==> src/rtl/qstack_pkg.sv <==
// Shared types and entry packing for the 8-queen position stack.
package qstack_pkg;

   localparam int DATA_W = 6;
   localparam int ROW_W  = 3;
   localparam int COL_W  = 3;

   typedef enum logic [1:0] {
      ST_IDLE      = 2'd0,
      ST_WRITE     = 2'd1,
      ST_READ      = 2'd2,
      ST_READ_WAIT = 2'd3
   } qstack_state_t;

   function automatic logic [DATA_W-1:0] pack_entry(input logic [ROW_W-1:0] row,
                                                    input logic [COL_W-1:0] col);
      return {row, col};
   endfunction

endpackage

==> src/rtl/queen_stack_ctrl_stack_pointer.sv <==
// Saturating up/down stack pointer; count is the next free slot.
module stack_pointer #(
   parameter int ADDR_W = 3,
   parameter int DEPTH  = 8
) (
   input  logic              clk,
   input  logic              clear,
   input  logic              inc,
   input  logic              dec,
   output logic [ADDR_W:0]   count,
   output logic              empty,
   output logic              full
);

   localparam logic [ADDR_W:0] ONE = (ADDR_W+1)'(1);
   localparam logic [ADDR_W:0] MAX = (ADDR_W+1)'(DEPTH);

   assign empty = (count == '0);
   assign full  = (count == MAX);

   always_ff @(posedge clk) begin
      if (clear) begin
         count <= '0;
      end else if (inc && !full) begin
         count <= count + ONE;
      end else if (dec && !empty) begin
         count <= count - ONE;
      end
   end

endmodule

==> src/rtl/queen_stack_ctrl.sv <==
// Sequences push/pop pulses into single-port RAM accesses for the queen stack.
// Optional peek port enabled by defining QSTACK_PEEK_EN.
module queen_stack_ctrl #(
   parameter int DEPTH  = 8,
   parameter int ADDR_W = 3,
   parameter int DATA_W = qstack_pkg::DATA_W
) (
   input  logic              clk,
   input  logic              reset,
   input  logic              push,
   input  logic              pop,
`ifdef QSTACK_PEEK_EN
   input  logic              peek,
`endif
   input  logic [DATA_W-1:0] din,
   output logic [DATA_W-1:0] dout,
   output logic              stack_ready,
   output logic              underflow,
   output logic              overflow,
   output logic              empty,
   output logic              full,
   output logic [ADDR_W:0]   occupancy,
   output logic [ADDR_W-1:0] mem_addr,
   output logic              mem_we,
   output logic [DATA_W-1:0] mem_wdata,
   input  logic [DATA_W-1:0] mem_rdata
);

   import qstack_pkg::*;

   qstack_state_t     state, next_state;
   logic [DATA_W-1:0] wreg;
   logic [ADDR_W-1:0] top_addr;
   logic              start_write, start_read, ovf_req, udf_req, sp_inc, sp_dec;
`ifdef QSTACK_PEEK_EN
   logic              read_is_peek, peek_op;
`endif

   stack_pointer #(.ADDR_W(ADDR_W), .DEPTH(DEPTH)) u_sp (
      .clk   (clk),
      .clear (reset),
      .inc   (sp_inc),
      .dec   (sp_dec),
      .count (occupancy),
      .empty (empty),
      .full  (full)
   );

   assign top_addr    = occupancy[ADDR_W-1:0] - ADDR_W'(1);
   assign stack_ready = (state == ST_IDLE);
   assign mem_wdata   = wreg;

   always_ff @(posedge clk) begin
      if (reset) state <= ST_IDLE;
      else       state <= next_state;
   end

   always_comb begin
      next_state  = state;
      start_write = 1'b0;
      start_read  = 1'b0;
      ovf_req     = 1'b0;
      udf_req     = 1'b0;
      sp_inc      = 1'b0;
      sp_dec      = 1'b0;
`ifdef QSTACK_PEEK_EN
      read_is_peek = 1'b0;
`endif
      unique case (state)
         ST_IDLE: begin
            if (push) begin
               if (full) ovf_req = 1'b1;
               else begin
                  start_write = 1'b1;
                  next_state  = ST_WRITE;
               end
            end else if (pop) begin
               if (empty) udf_req = 1'b1;
               else begin
                  start_read = 1'b1;
                  next_state = ST_READ;
               end
`ifdef QSTACK_PEEK_EN
            end else if (peek) begin
               if (empty) udf_req = 1'b1;
               else begin
                  start_read   = 1'b1;
                  read_is_peek = 1'b1;
                  next_state   = ST_READ;
               end
`endif
            end
         end
         ST_WRITE: begin
            sp_inc     = 1'b1;
            next_state = ST_IDLE;
         end
         ST_READ: begin
`ifdef QSTACK_PEEK_EN
            sp_dec = !peek_op;
`else
            sp_dec = 1'b1;
`endif
            next_state = ST_READ_WAIT;
         end
         ST_READ_WAIT: next_state = ST_IDLE;
         default:      next_state = ST_IDLE;
      endcase
   end

   // RAM controls are registered on acceptance so they are stable for the whole access cycle.
   always_ff @(posedge clk) begin
      if (reset) begin
         wreg      <= '0;
         mem_addr  <= '0;
         mem_we    <= 1'b0;
         dout      <= '0;
         underflow <= 1'b0;
         overflow  <= 1'b0;
`ifdef QSTACK_PEEK_EN
         peek_op   <= 1'b0;
`endif
      end else begin
         mem_we    <= start_write;
         overflow  <= ovf_req;
         underflow <= udf_req;
         if (start_write) begin
            wreg     <= din;
            mem_addr <= occupancy[ADDR_W-1:0];
         end
         if (start_read) begin
            mem_addr <= top_addr;
`ifdef QSTACK_PEEK_EN
            peek_op  <= read_is_peek;
`endif
         end
         if (state == ST_READ_WAIT) dout <= mem_rdata;
      end
   end

endmodule

==> config.mk <==
export PLATFORM = asap7
export DESIGN_NAME = queen_stack_ctrl
export DESIGN_NICKNAME = d
export VERILOG_FILES = /design/src/rtl/qstack_pkg.sv /design/src/rtl/queen_stack_ctrl_stack_pointer.sv /design/src/rtl/queen_stack_ctrl.sv
export SDC_FILE = /design/constraint.sdc
export NUM_CORES = 1
export LEC_CHECK = 0
export CAP_MARGIN = 20
export CORE_AREA = 1 1 6.5 6.7
export CORNER = BC
export CTS_CLUSTER_DIAMETER = 30
export DETAILED_ROUTE_END_ITERATION = 10
export DIE_AREA = 0 0 7.5 7.7
export DONT_BUFFER_PORTS = 1
export HOLD_SLACK_MARGIN = 8.0
export PLACE_DENSITY = 0.83
export SYNTH_ARGS = -nofsm -noshare
export SYNTH_HDL_FRONTEND = slang
export SYNTH_SLANG_ARGS = --single-unit
==> constraint.sdc <==
# times in ps, capacitances in fF
create_clock -name clk -period 205 [get_ports clk]
set_clock_uncertainty 20 [all_clocks]
set_input_delay 20.5 -clock clk [delete_from_list [all_inputs] [get_ports clk]]
set_output_delay 20.5 -clock clk [all_outputs]
set_load 10 [all_outputs]
### Word-level counts from Yosys, hierarchy flattened

Index checks and enable logic that the tools add are counted.

* register bits: 24
* bits in latches: 0
* memory bits (writable): 0
* bits in read-only memories: 0
* logic and storage cells: 53
* memories: 0

* add/subtract/negate cells: 3
* multiply operators: 0
* divide/modulo/power cells: 0
* order comparisons: 0
* equal/unequal tests: 7
* shift operators: 0
* mux-type cells: 20
* bitwise logic cells: 3
* reduce and logical (&&, ||, !) cells: 12

Operators with widths (number)
* $mux 1: 11
* $ne 3x3->1 const B: 3
* $mux 2: 4
* $mux 4: 2
* $mux 3: 2
* $pmux 2 s3: 1
* $add 4x1->4 const B: 1
* $eq 2x2->1 const B: 2
* $eq 4x4->1 const B: 1
* $logic_not 4->1: 1
* $reduce_bool 2->1: 2
* $reduce_or 4->1: 1
* $sub 4x1->4 const B: 1
* $not 1->1: 3
* $reduce_and 3->1: 1
* $reduce_or 3->1: 1
* $sub 3x1->3 const B: 1
* $eq 2x1->1 const B: 1
* $logic_and 1x1->1: 2
* $logic_not 1->1: 2
* $logic_not 2->1: 1
* $reduce_or 2->1: 1

### Logic depth before layout (Yosys ltp)

Gate-level depths: netlist of run 1.

* depth after elaboration: 6
* gate-level depth with buffers: 7

### Hierarchy

A second synthesis of run 1 with hierarchy kept.

* cell total of the unflattened synthesis: 147
* area total of the unflattened synthesis: 17.758 um^2

By module, submodules not included
* queen_stack_ctrl: times used 1, cells each 106, area each 13.035 um^2, sequential area each 5.832 um^2
* stack_pointer: times used 1, cells each 41, area each 4.724 um^2, sequential area each 1.166 um^2

### Worst setup path before layout of run 1

Ideal clock, no wire load.

* path kind: register -> register
* start: register u_sp.count[2]
* end: register u_sp.count[0]
* setup time: 14.9 ps
* arrival: 183.0 ps
* required time: 170.1 ps
* slack: -12.9 ps
* cell stages (with the launch flop): 8
* path buffers: 1
* cells stage by stage: DFFHQNx1 > BUFx6f > INVx2 > OR4x1 > INVx3 > OA21x2 > XNOR2x1 > AND2x4

* word-level cells in the longest chain between the ends: 4
* elaborated cells between the ends (all ways): 8

RTL lines
* from (decl): RTL line queen_stack_ctrl_stack_pointer.sv:10 `output logic [ADDR_W:0] count,`
* from (signal assigned): RTL line queen_stack_ctrl_stack_pointer.sv:25 `count <= count + ONE;`
* from (signal assigned): RTL line queen_stack_ctrl_stack_pointer.sv:27 `count <= count - ONE;`
* $eq 4x4->1 *: RTL line queen_stack_ctrl_stack_pointer.sv:19 `assign full = (count == MAX);`
* via full: RTL line queen_stack_ctrl.sv:21 `output logic full,`
* $logic_not 1->1 *: RTL line queen_stack_ctrl_stack_pointer.sv:24 `end else if (inc && !full) begin`
* $logic_and 1x1->1 *: RTL line queen_stack_ctrl_stack_pointer.sv:24
* $mux 4 or $reduce_bool 2->1 (tied branches)

The timed path passes the listed nets; every way through them passes the cells marked *.
A chain may end at the register's enable or synchronous reset.

### Worst setup path after layout of run 1

* start: register u_sp.count[0]
* end: output full

* word-level cells in the longest chain between the ends: 1

RTL lines (RTL line)
* $eq 4x4->1: queen_stack_ctrl_stack_pointer.sv:19
* to (decl): queen_stack_ctrl.sv:21

Every way passes these cells.

==> results.txt, run 1 <==
For the maximum number of pins on one net before global-route repair, the log shows 23. The tools report the critical path startpoint as u_sp.count[0]$_SDFFE_PP0P_. The routed wire length per instance came out at 1.56 um. Row generation in the floorplan step produced 20 rows.

The run finished, with violations left. The run gives 60.1% as the initial standard-cell utilization of the core. The worst path setup slack after routing came out at -0.651 ps.

Summed over all instances, the cell type with the most area after synthesis is DFFHQNx1. In this run, flip-flops and latches consume 45.8% of the power. The fraction of layout cells with a size suffix above 1 is 56.0%.

The worst register-to-register path begins at u_sp.count[0]$_SDFFE_PP0P_. The detailed router finished its first iteration with 31 violations. The logs give 7.27 ps for the post-placement worst setup slack and 165 ps for the critical path arrival. The floorplan step defined a core boundary enclosing 29.5 sq um. The worst reg-to-reg path cell count works out to 7.

The post-route minimum period is 206 ps, and the setup total negative slack is -0.651 ps. Summing every instance area after synthesis gives 17.7 sq um. The first TritonRoute pass finished after 2 iterations. Summing over every cut layer, the via total after detailed routing is 1489. A synthesized cell averages 0.126 sq um. The final reports fail on setup timing. By area the synthesized netlist is led by DFFHQNx1 40%, OA211x2 9.2%, NAND2x1 8.9%, INVx1 6.4%, BUFx6f 3.3%.

For the clock sink count, the log shows 24. When the netlist entered floorplanning its net count stood at 157. On the worst path, the slowest cell contributes a delay of 46 ps. After detailed routing, the total wire length is 400 um.

TritonCTS built the clock tree. Leaving out fill and tap cells, the most frequent cells in the layout are 64 x BUFx2, 26 x INVx1, 22 x DFFHQNx1, 18 x NAND2x1, 18 x BUFx3. In this run the worst hold path is classified as input port to register.

Cell internal power was estimated by the tool at 0.283 mW. The number of top-level pins is 41, and the clock slew at the register clock pins of the worst setup and hold paths is 27 ps. The most common cell after layout, fill and taps aside was BUFx2.

The net switching share of the total power is 35.9%. The residual overflow from global routing was 0; the final critical-path share of the clock period was 100%. The ratio of routed vias to standard cells works out to 5.82. At the end of routability-driven placement, the weighted congestion stood at 0.489.

Port buffering added 0 buffers. The analysis attributes to cell leakage a power of 16.4 nW. No sink is reached through more buffers than the 2 on the longest clock path. In this run the vertical extent of the chip is 7.70 um. The number of max-cap violations is 0, and the final-report max-slew violation count is 0.

The part of the total power dissipated in the clock network was 16.0%; the remaining max-slew budget at the tightest pin was 68.9%. By startpoint and endpoint, the worst setup path is classified as register to output pin. For the placed cell count, the log shows 187. After layout, the design draws a total of 0.442 mW. The fraction of post-synthesis cell area in the top cell type by area was 39.5%. The logs give 1 for the number of warnings reported in the yosys synthesis log and 165 ps for the endpoint required time on the critical path. Walking the worst path, the cells encountered are BUFx6f -> INVx8 -> OR4x1 -> INVx3 -> BUFx6f. The logs give 28 for the number of different library cells in the post-synthesis netlist and 0.159 mW for the reported net switching power. The tools report the final standard cell count with taps included and fillers excluded as 256. The repair_antennas step left the layout with diodes totalling 0.

For the cell count after synthesis, the log shows 141. Once detail routing completed, the nets flagged for antenna violations numbered 0. The number of clock buffers added by TritonCTS is 3. Counting flops and latches in the post-synthesis netlist gives 24.

The first global-routing pass estimated 674 um of wire. The number of levels in the clock H-tree was 1. VDD sags by at most 12.7 mV.

The die width was 7.50 um. The category of the worst setup path capture point is an output pin. The maximum fanout along the worst path was 3. Setup repair after global routing could not meet its margin everywhere. After the last flow step, the layout net total stands at 234. The slowest stage of the critical path belongs to the cell DFFHQNx1.

The final core utilization is 83.8%, and the via count of the first global-routing pass is 1514. The tree is rooted in a BUFx2. For this run, asynchronously set or reset flops after synthesis account for 0%.

The number of endpoints with negative hold slack in the final report was 0. At the pin with the least slew margin, the transition time is 99.6 ps. For the sequential element share of the synthesized area, the log shows 39.5%. In the routed design, unresolved DRC markers number 0. The most used flip-flop cell after synthesis is DFFHQNx1. For this run, the top clock speed supported by timing is 4.86 GHz. The run gives 8.95% as the total global routing track utilization. The run gives 1 as the final count of negative-setup-slack endpoints. The flop-to-flop setup slack is 3 ps, and the growth of design area from synthesis to finish is 39.3%. STA classifies the critical path startpoint as a register. The share of total power dissipated in combinational logic is 38.2%.

The total power divided by cell area was 17900 mW/mm^2; the placed wire-length estimate was 251 um. In this run the most critical hold path is launched from reset. The number of cells on the worst hold path was 5. The dominant cell type by count on the critical path was BUFx6f. Clock latency on the worst-skew pair, taken at its later pin, is 36 ps. The tools report the die area as 57.8 sq um.
[flip-flops by register name, summed over array words and instances (netlist names)]
| register | cells |
|---|---|
| state | 2 |
| underflow | 1 |
| overflow | 1 |
| mem_addr | 3 |
| dout | 6 |
| u_sp.count | 4 |
| mem_we | 1 |
| mem_wdata | 6 |
[synth_stat cells, types with 3 or more instances]
master    number
AOI21x1        4
OR3x1          3
AND2x2         3
DFFHQNx1      24
AND3x1         3
BUFx2          3
OA211x2       14
BUFx6f         4
INVx1         26
OR4x1          3
AO21x1         5
NAND2x1       18
OA21x2         5
XNOR2x2        3
BUFx3          3
NOR2x1         3
[metrics by stage]
stage / hold WS [ps] / area (sq um)
finish: 13.7 / 24.7
global route: 14.2 / 24.7
CTS: 12.3 / 24.5
detailed placement: -2.28 / 19.5
global placement: -3.05 / 19.5
floorplan: -3.69 / 17.9
[timing repair]
| item | in CTS | in global routing |
|---|---|---|
| cloned | 0 | 0 |
| setup buffers | 3 | 2 |
| endpoints found under the hold margin | 21 | 0 |
| pin swaps | 1 | 1 |
| gates resized for setup | 3 | 2 |
| endpoints found under the setup margin | 1 | 7 |
| hold buffers | 61 | 0 |
[final cells by class]
cell class,instances,area (sq um)
fillers,113,4.77
clock buffers,3,0.219
well taps,40,1.17
multi-input cells,77,8.25
repair buffers,82,6.43
inverters,30,1.59
flip-flops and latches,24,7.03
[path summary, 6_finish.rpt]
check | to
setup / recovery | full
setup reg to reg | mem_wdata[1]$_SDFFE_PP0P_
hold reg to reg | mem_addr[2]$_SDFFE_PP0P_
hold / removal | u_sp.count[2]$_SDFFE_PP0P_
[power groups by stage]
| stage | logic, mW | registers (mW) | clock network [mW] |
|---|---|---|---|
| finish | 0.169 | 0.202 | 0.0708 |
| global route | 0.174 | 0.203 | 0.0755 |
| CTS | 0.164 | 0.203 | 0.0707 |
| detailed placement | 0.135 | 0.210 | 0 |
| global placement | 0.134 | 0.209 | 0 |
| floorplan | 0.132 | 0.203 | 0 |
[layer usage]
layer	part of all wire (%)	global-route usage (%)	wire, um
M5	6.0	3.93	24
M4	8.0	2.97	32
M6	0	0	0
M2	35	17.3	138
M7	0	0	0
M3	51	19.3	204
[cells by family after synthesis]
family          after synthesis  synth area share, %
compound gates               32                 20.8
xor+xnor                      4                 3.70
simple gates                 41                 22.1
flops                        24                 39.5
buf+inv                      40                 13.9
[critical path: cells and delay by family (launching register included)]
family	cells	cell delay [ps]
buffers and inverters	4	48
and+or+nand+nor	1	33
DFF	1	46
Power figures use the tool's default switching activity.
==> run 2: changes to the inputs <==
- SKIP_CTS_REPAIR_TIMING: not set -> 1
==> results.txt, run 2 (synthesis results as in run 1) <==
The number of buffers and inverters on the critical path is 4. TritonCTS built the clock tree. The total global routing track utilization is 6.93%, and the number of levels in the clock H-tree is 1.

Final critical-path share of the clock period: 101%. Headroom to the max-slew limit came out at 68.3%. The most common cell after layout, fill and taps aside is BUFx2.

The setup path with the least slack is of type register to output pin. After clock tree synthesis, the clock-pin slew on the worst setup and hold paths is 27 ps. The final reports fail on setup timing. Once the floorplan was initialized, standard cells occupied 60.1% of the core.

STA classifies the critical path endpoint as an output pin. Transition time at the pin with the least slew margin: 101 ps. The number of remaining DRC errors is 0. The min-delay analysis places its worst path in the category input port to register.

The total power divided by cell area is 18000 mW/mm^2. The run gives 233 as the final-stage net count. After detailed routing, the M3 layer carries 222 um of wire.

Startpoint type of the worst setup path: a register. Final count of negative-setup-slack endpoints: 1. The signal on the critical path passes through BUFx6f -> INVx8 -> OR4x1 -> INVx3 -> BUFx6f. The flop-to-flop setup slack was 9 ps. The run finished, with violations left.

The tools report the hold path startpoint as reset. The run gives 8.25 sq um as the area of the multi-input gates. On the worst path, the slowest cell contributes a delay of 46 ps. The terminus of the critical flop-to-flop path was mem_wdata[3]$_SDFFE_PP0P_. The tools report the source-to-sink clock delay at the later pin of the worst-skew pair as 36 ps. The dominant cell type by count on the critical path was BUFx6f. Counting cells, the worst reg-to-reg path comes to 5. From synthesis to final layout, the design area changed by 38.7%. The repair_antennas step left the layout with diodes totalling 0. The tree is rooted in a BUFx2. The final-report max-slew violation count is 0, and the count of antenna-violating nets left after detailed routing is 0. Before antenna repair, the detailed router went through 2 iterations.

The finished cells cover 24.6 sq um. Entering global routing, the biggest net connects 23 pins. Derived from the worst setup path, the maximum achievable clock frequency is 4.84 GHz. The total area inside the core boundary comes to 29.5 sq um.

Detailed router's first-iteration violation count: 24. The total number of vias is 1526, and the maximum fanout along the worst path is 7. For this design the static power due to leakage is 16.2 nW. The tools report the worst path setup slack after routing as -1.60 ps.

Counting along the longest clock path gives a buffer depth of 2. Among all stages on the critical path, the largest delay is contributed by DFFHQNx1. The number of cells on the worst hold path was 5. After detailed routing, the M4 layer carries 35 um of wire.

The number of max-cap violations is 0. Counting the buffers created by CTS gives 3. In this run the tool buffered the top-level ports with 0 buffer cells. For the via count of the first global-routing pass, the log shows 1198. For the worst setup path, the data required time is 165 ps. Summed over all layers, the global routing overflow is 0. The routed wire length per instance is 1.65 um. The worst-case IR drop observed on VDD is 12.1 mV. Origin of the critical flop-to-flop path: state[1]$_SDFFE_PP0P_. Detailed placement ended at an HPWL of 251 um.

Counting the fill cells in the layout gives 117. The clock sink count came out at 24. Subtracting the final worst setup slack from the clock period gives 207 ps. The logs give 57.8 sq um for the die area and 41 for the number of top-level pins. The number of endpoints with negative hold slack in the final report came out at 0. The top cell types in the final layout, fill and taps aside, are 64 x BUFx2, 26 x INVx1, 22 x DFFHQNx1, 18 x NAND2x1, 18 x BUFx3.

The ratio of routed vias to standard cells is 5.98, and the weighted congestion at the end of routability-driven global placement is 0.489. Setup repair after global routing could not meet its margin everywhere. The floorplan step set the die width to 7.50 um. After detailed routing, the wire length on M2 is 144 um. The tools report the end of the worst hold path as u_sp.count[2]$_SDFFE_PP0P_. Summing all placed instances gives a cell area of 19.5 sq um. The first global-routing pass estimated 525 um of wire. The kind of cell with the highest combined delay along the critical path is buffers and inverters. In this run the core area contains 20 standard-cell rows.

STA puts the critical path data arrival time at 166 ps. The post-placement worst setup slack was 7.27 ps. The die boundary height was 7.70 um; the final core utilization was 83.4%. For the setup total negative slack, the log shows -1.60 ps.

Summed over all layers, the routed wires come to 421 um. Cells with a size suffix above 1 make up 55.8% of the layout. The tools report the sequential cell area in the final layout as 7.03 sq um.
[run 2: cell count changes in the layout (fill, tap and decap cells not counted), sizes merged]
cell | previous run | this run
BUF | 85 | 84
[run 2: worst register-to-register path, stage by stage, from the launching register on]
cell      delay [ps]
DFFHQNx1          61
NAND3x1           28
AO31x2            25
BUFx3             25
NAND2x1           11
OA211x2           27
[run 2: where the power goes]
| part | internal, mW | leakage [nW] | switching, mW |
|---|---|---|---|
| clock | 0.0202 | 0.130 | 0.0511 |
| combinational | 0.0708 | 12.1 | 0.0965 |
| sequential | 0.192 | 4.01 | 0.0116 |
[run 2: area by class of cell]
class                      instances  share of cell area, %
clock buffer                       3                  0.890
inverter                          30                   6.47
multi-input combinational         77                   33.6
sequential                        24                   28.6
tap                               40                   4.75
timing repair buffer              81                   25.7
[run 2: worst max path at each step]
stage / cells past startpoint / startpoint / to
2_1_floorplan: 7 / u_sp.count[2]$_SDFFE_PP0P_ / u_sp.count[0]$_SDFFE_PP0P_
3_3_place_gp: 7 / u_sp.count[0]$_SDFFE_PP0P_ / u_sp.count[0]$_SDFFE_PP0P_
3_5_place_dp: 5 / u_sp.count[2]$_SDFFE_PP0P_ / u_sp.count[3]$_SDFFE_PP0P_
4_1_cts: 5 / u_sp.count[0]$_SDFFE_PP0P_ / full
5_1_grt: 5 / u_sp.count[0]$_SDFFE_PP0P_ / full
6_report: 5 / u_sp.count[0]$_SDFFE_PP0P_ / full
[run 2: metal layers]
metal  share of wire (%)  up-vias  GRT usage [%]
M1                     -      603              -
M2                    34      801           13.7
M3                    53       94           13.4
M4                   8.3       28           2.76
M5                   4.5        0           4.22
M6                     0        0              0
M7                     0        -              0
[run 2: metrics by stage]
| step | std cells | hold slack (ps) | power, mW |
|---|---|---|---|
| floorplan | 141 | -3.69 | 0.335 |
| global placement | 187 | -3.05 | 0.343 |
| detailed placement | 187 | -2.28 | 0.345 |
| CTS | 190 | -43.4 | 0.409 |
| global route | 255 | 14.9 | 0.452 |
| finish | 255 | 14.8 | 0.442 |
==> run 3: changes to the inputs <==
- PLACE_DENSITY: 0.83 -> not set
- PLACE_DENSITY_LB_ADDON: not set -> 0.12
- SYNTH_HIERARCHICAL: not set -> 1
- SYNTH_MINIMUM_KEEP_SIZE: not set -> 0
==> results.txt, run 3 <==
The run gives 0 as the number of endpoints with negative hold slack in the final report. The run gives 9.99 mV as the peak supply drop. Sorting the synthesized cells by area gives the leading types as DFFHQNx1 39%, OA211x2 9.9%, INVx1 8.1%, AND3x1 3.4%, NAND2x1 3.4%. The number of nets in the synthesized netlist is 163.

The logs give 0 for the number of remaining DRC errors and 1526 for the total number of vias. In this run, synthesis produced a sequential element count of 24. The pre-antenna-repair detailed-routing pass consisted of 2 iterations.

The total power divided by cell area is 16200 mW/mm^2. The clock passes through at most 2 buffers. Number of levels in the clock H-tree: 1. A synthesized cell averages 0.121 sq um. The final layout contains 226 nets. Summed over all cells, the static leakage comes to 16.0 nW. Yosys instantiated no cell more often than INVx1.

Startpoint type of the worst setup path: a register. The worst reg-to-reg path cell count came out at 6. After clock tree synthesis, the clock-pin slew on the worst setup and hold paths is 31 ps. Entering global routing, the biggest net connects 18 pins. The logs give 16 for the detailed router's first-iteration violation count and 0 for the number of antenna cells inserted. The worst register-to-register path has a setup slack of 7 ps. The tools report the source-to-sink clock delay at the later pin of the worst-skew pair as 37 ps.

The final critical-path share of the clock period is 96.5%. The most common cell after layout, fill and taps aside is BUFx2. The commonest cells after synthesis are 33 x INVx1, 24 x DFFHQNx1, 15 x OA211x2. Maximum fanout along the worst path: 9. In the global route stage, M2 resource usage came out at 15.1%.

For the pin with the worst max-slew slack, the measured transition is 70.3 ps. The count of nets left with antenna violations once routing finished came out at 0. The part of the total power dissipated in the clock network was 21.0%. In this run, distinct cell masters in the synthesized netlist total 32.

The flow ran to the end, and the final reports show no timing, DRC or antenna violations. During placement, the flow inserted port buffers numbering 0. For this run, the leading register cell type out of synthesis is DFFHQNx1.

Net switching share of the total power: 33.8%. Setup repair after global routing left no endpoint under its margin. TritonCTS built the clock tree. The routed wire length per instance is 1.57 um. The weighted congestion at the end of routability-driven global placement was 0.483; the total wire length after detailed routing was 391 um.

In the layout the commonest cells are 53 x BUFx2, 31 x INVx1, 22 x DFFHQNx1, 15 x OA211x2, 13 x BUFx3. The cell count after synthesis was 147. Of the total power, combinational logic draws 29.7%.

The end of the worst hold path was underflow$_SDFF_PP0_. The number of max-cap violations was 0; the final-report max-slew violation count was 0. CTS placed an instance of BUFx2 at the clock tree root. The layer flagged by global routing as most heavily used is M2. For the core footprint, the log shows 29.5 sq um. The run gives 261 um as the placed wire-length estimate. The internal cell power was 0.255 mW; the layout filler cell count was 147. The run gives 78.0% as the remaining max-slew budget at the tightest pin. The die boundary height was 7.70 um. The setup total negative slack is 0 ps. For this configuration, the core starts out at a cell density of 60.3%. 41 I/O pins were placed.

The die width works out to 7.50 um. The initialized floorplan defines 20 standard-cell rows. The completed layout was analyzed and its total power is 0.385 mW.

The cell area that synthesis handed to floorplanning was 17.8 sq um. The worst hold path begins at pop. The first global-routing pass estimated 546 um of wire. Compared with the post-synthesis result, the final layout area differs by 33.3%. For the worst setup path, the data required time is 222 ps.

Counting the buffers created by CTS gives 3. Share of synthesized flip-flops with an asynchronous set or reset: 0%. The terminus of the critical flop-to-flop path is mem_wdata[0]$_SDFFE_PP0P_. Summed over its instances, the top area cell type makes up 39.4% of the synthesized netlist area. Yosys printed 33 warnings. The classification of the worst-slack hold path was input port to register. The tools report the origin of the critical flop-to-flop path as state[0]$_SDFFE_PP0P_. The clock sink count was 24. Global routing finished with a remaining overflow of 0. The fraction of layout cells with a size suffix above 1 works out to 54.1%.

Leading area contributor after synthesis: DFFHQNx1. In this run, flip-flops and latches consume 49.3% of the power. The run gives 215 ps as the critical path arrival. The share of the Yosys chip area taken by registers is 39.4%.

The worst path setup slack after routing was 7.25 ps; the M4 global-route usage was 2.83%. In the routed layout, each cell is associated on average with a via count of 6.13. Global routing consumed, on the M3 layer, 13.8% of the routing resources. The clock period could shrink to 198 ps. The kind of critical path is register to register.

The total global routing track utilization is 7.17%. Prior to clock tree synthesis, the placed netlist has a worst setup slack of 14.8 ps. The reported net switching power was 0.130 mW. The worst hold path passes through 5 cells. Setup violations remaining at the end of the flow were counted as 0. The fmax is 5.06 GHz. The worst setup path is captured at a register. The via count of the first global-routing pass was 1290. The floorplan step defined a die boundary enclosing 57.8 sq um.
run 3: cell count changes in the layout (fill, tap and decap cells not counted), moves of 3 or more:
cell / previous run / this run
AND3x1: 3 / 7
BUFx2: 64 / 53
BUFx3: 18 / 13
INVx1: 26 / 31
NAND2x1: 18 / 7
OR2x2: 1 / 6
OR3x1: 3 / 6
XNOR2x2: 3 / 0
run 3: kinds of logic (layout without fill, tap and decap cells):
group | after synthesis | in the layout | synth area share (%)
buf+inv | 39 | 101 | 11.4
compound gates | 35 | 35 | 23.0
flops | 24 | 24 | 39.4
xor+xnor | 1 | 1 | 0.903
simple gates | 48 | 48 | 25.3
run 3: worst max-delay path, stage by stage, from the launching register on:
cell      delay, ps
DFFHQNx1         50
BUFx3            22
NAND2x2          11
OR3x2            35
OR2x2            21
BUFx2            13
OA211x2          24
run 3: area by class of cell:
cell class,instances,area [sq um],area share (%)
inverter,34,1.55,6.53
clock inverter,1,0.0729,0.308
clock buffer,3,0.219,0.924
sequential,24,7.03,29.7
multi-input combinational,84,8.85,37.4
tap,40,1.17,4.93
timing repair buffer,63,4.78,20.2
run 3: power by group through the flow:
| stage | sequential [mW] | clock (mW) | combinational (mW) |
|---|---|---|---|
| finish | 0.190 | 0.0806 | 0.114 |
| global placement | 0.196 | 0 | 0.0924 |
| floorplan | 0.197 | 0 | 0.0841 |
| detailed placement | 0.197 | 0 | 0.0930 |
| global route | 0.190 | 0.0856 | 0.118 |
| CTS | 0.190 | 0.0802 | 0.0933 |
run 3: how the worst max path moves through the flow:
stage,start,slack (ps),cells past startpoint,to
finish,state[0]$_SDFFE_PP0P_,7,6,mem_wdata[0]$_SDFFE_PP0P_
global route,state[0]$_SDFFE_PP0P_,3,3,stack_ready
CTS,state[0]$_SDFFE_PP0P_,8,3,stack_ready
detailed placement,state[0]$_SDFFE_PP0P_,15,5,mem_addr[2]$_SDFFE_PP0P_
global placement,state[1]$_SDFFE_PP0P_,17,6,u_sp/count[1]$_SDFFE_PP0P_
floorplan,u_sp/count[3]$_SDFFE_PP0P_,-4,6,mem_addr[1]$_SDFFE_PP0P_
run 3: metrics by stage:
| stage | utilization, % | area [sq um] | hold WS [ps] | instances |
|---|---|---|---|---|
| global placement | 67.0 | 19.7 | -3.41 | 195 |
| floorplan | - | 17.9 | -4.77 | 147 |
| finish | 80.3 | 23.7 | 8.93 | 249 |
| detailed placement | 67.0 | 19.7 | -3.30 | 195 |
| CTS | 68.0 | 20.0 | -46.2 | 199 |
| global route | 80.3 | 23.7 | 8.39 | 249 |
run 3: layer usage:
metal | wire [um] | part of all wire, %
M7 | 0 | 0
M6 | 0 | 0
M5 | 23 | 5.9
M4 | 37 | 9.5
M3 | 195 | 50
M2 | 135 | 35
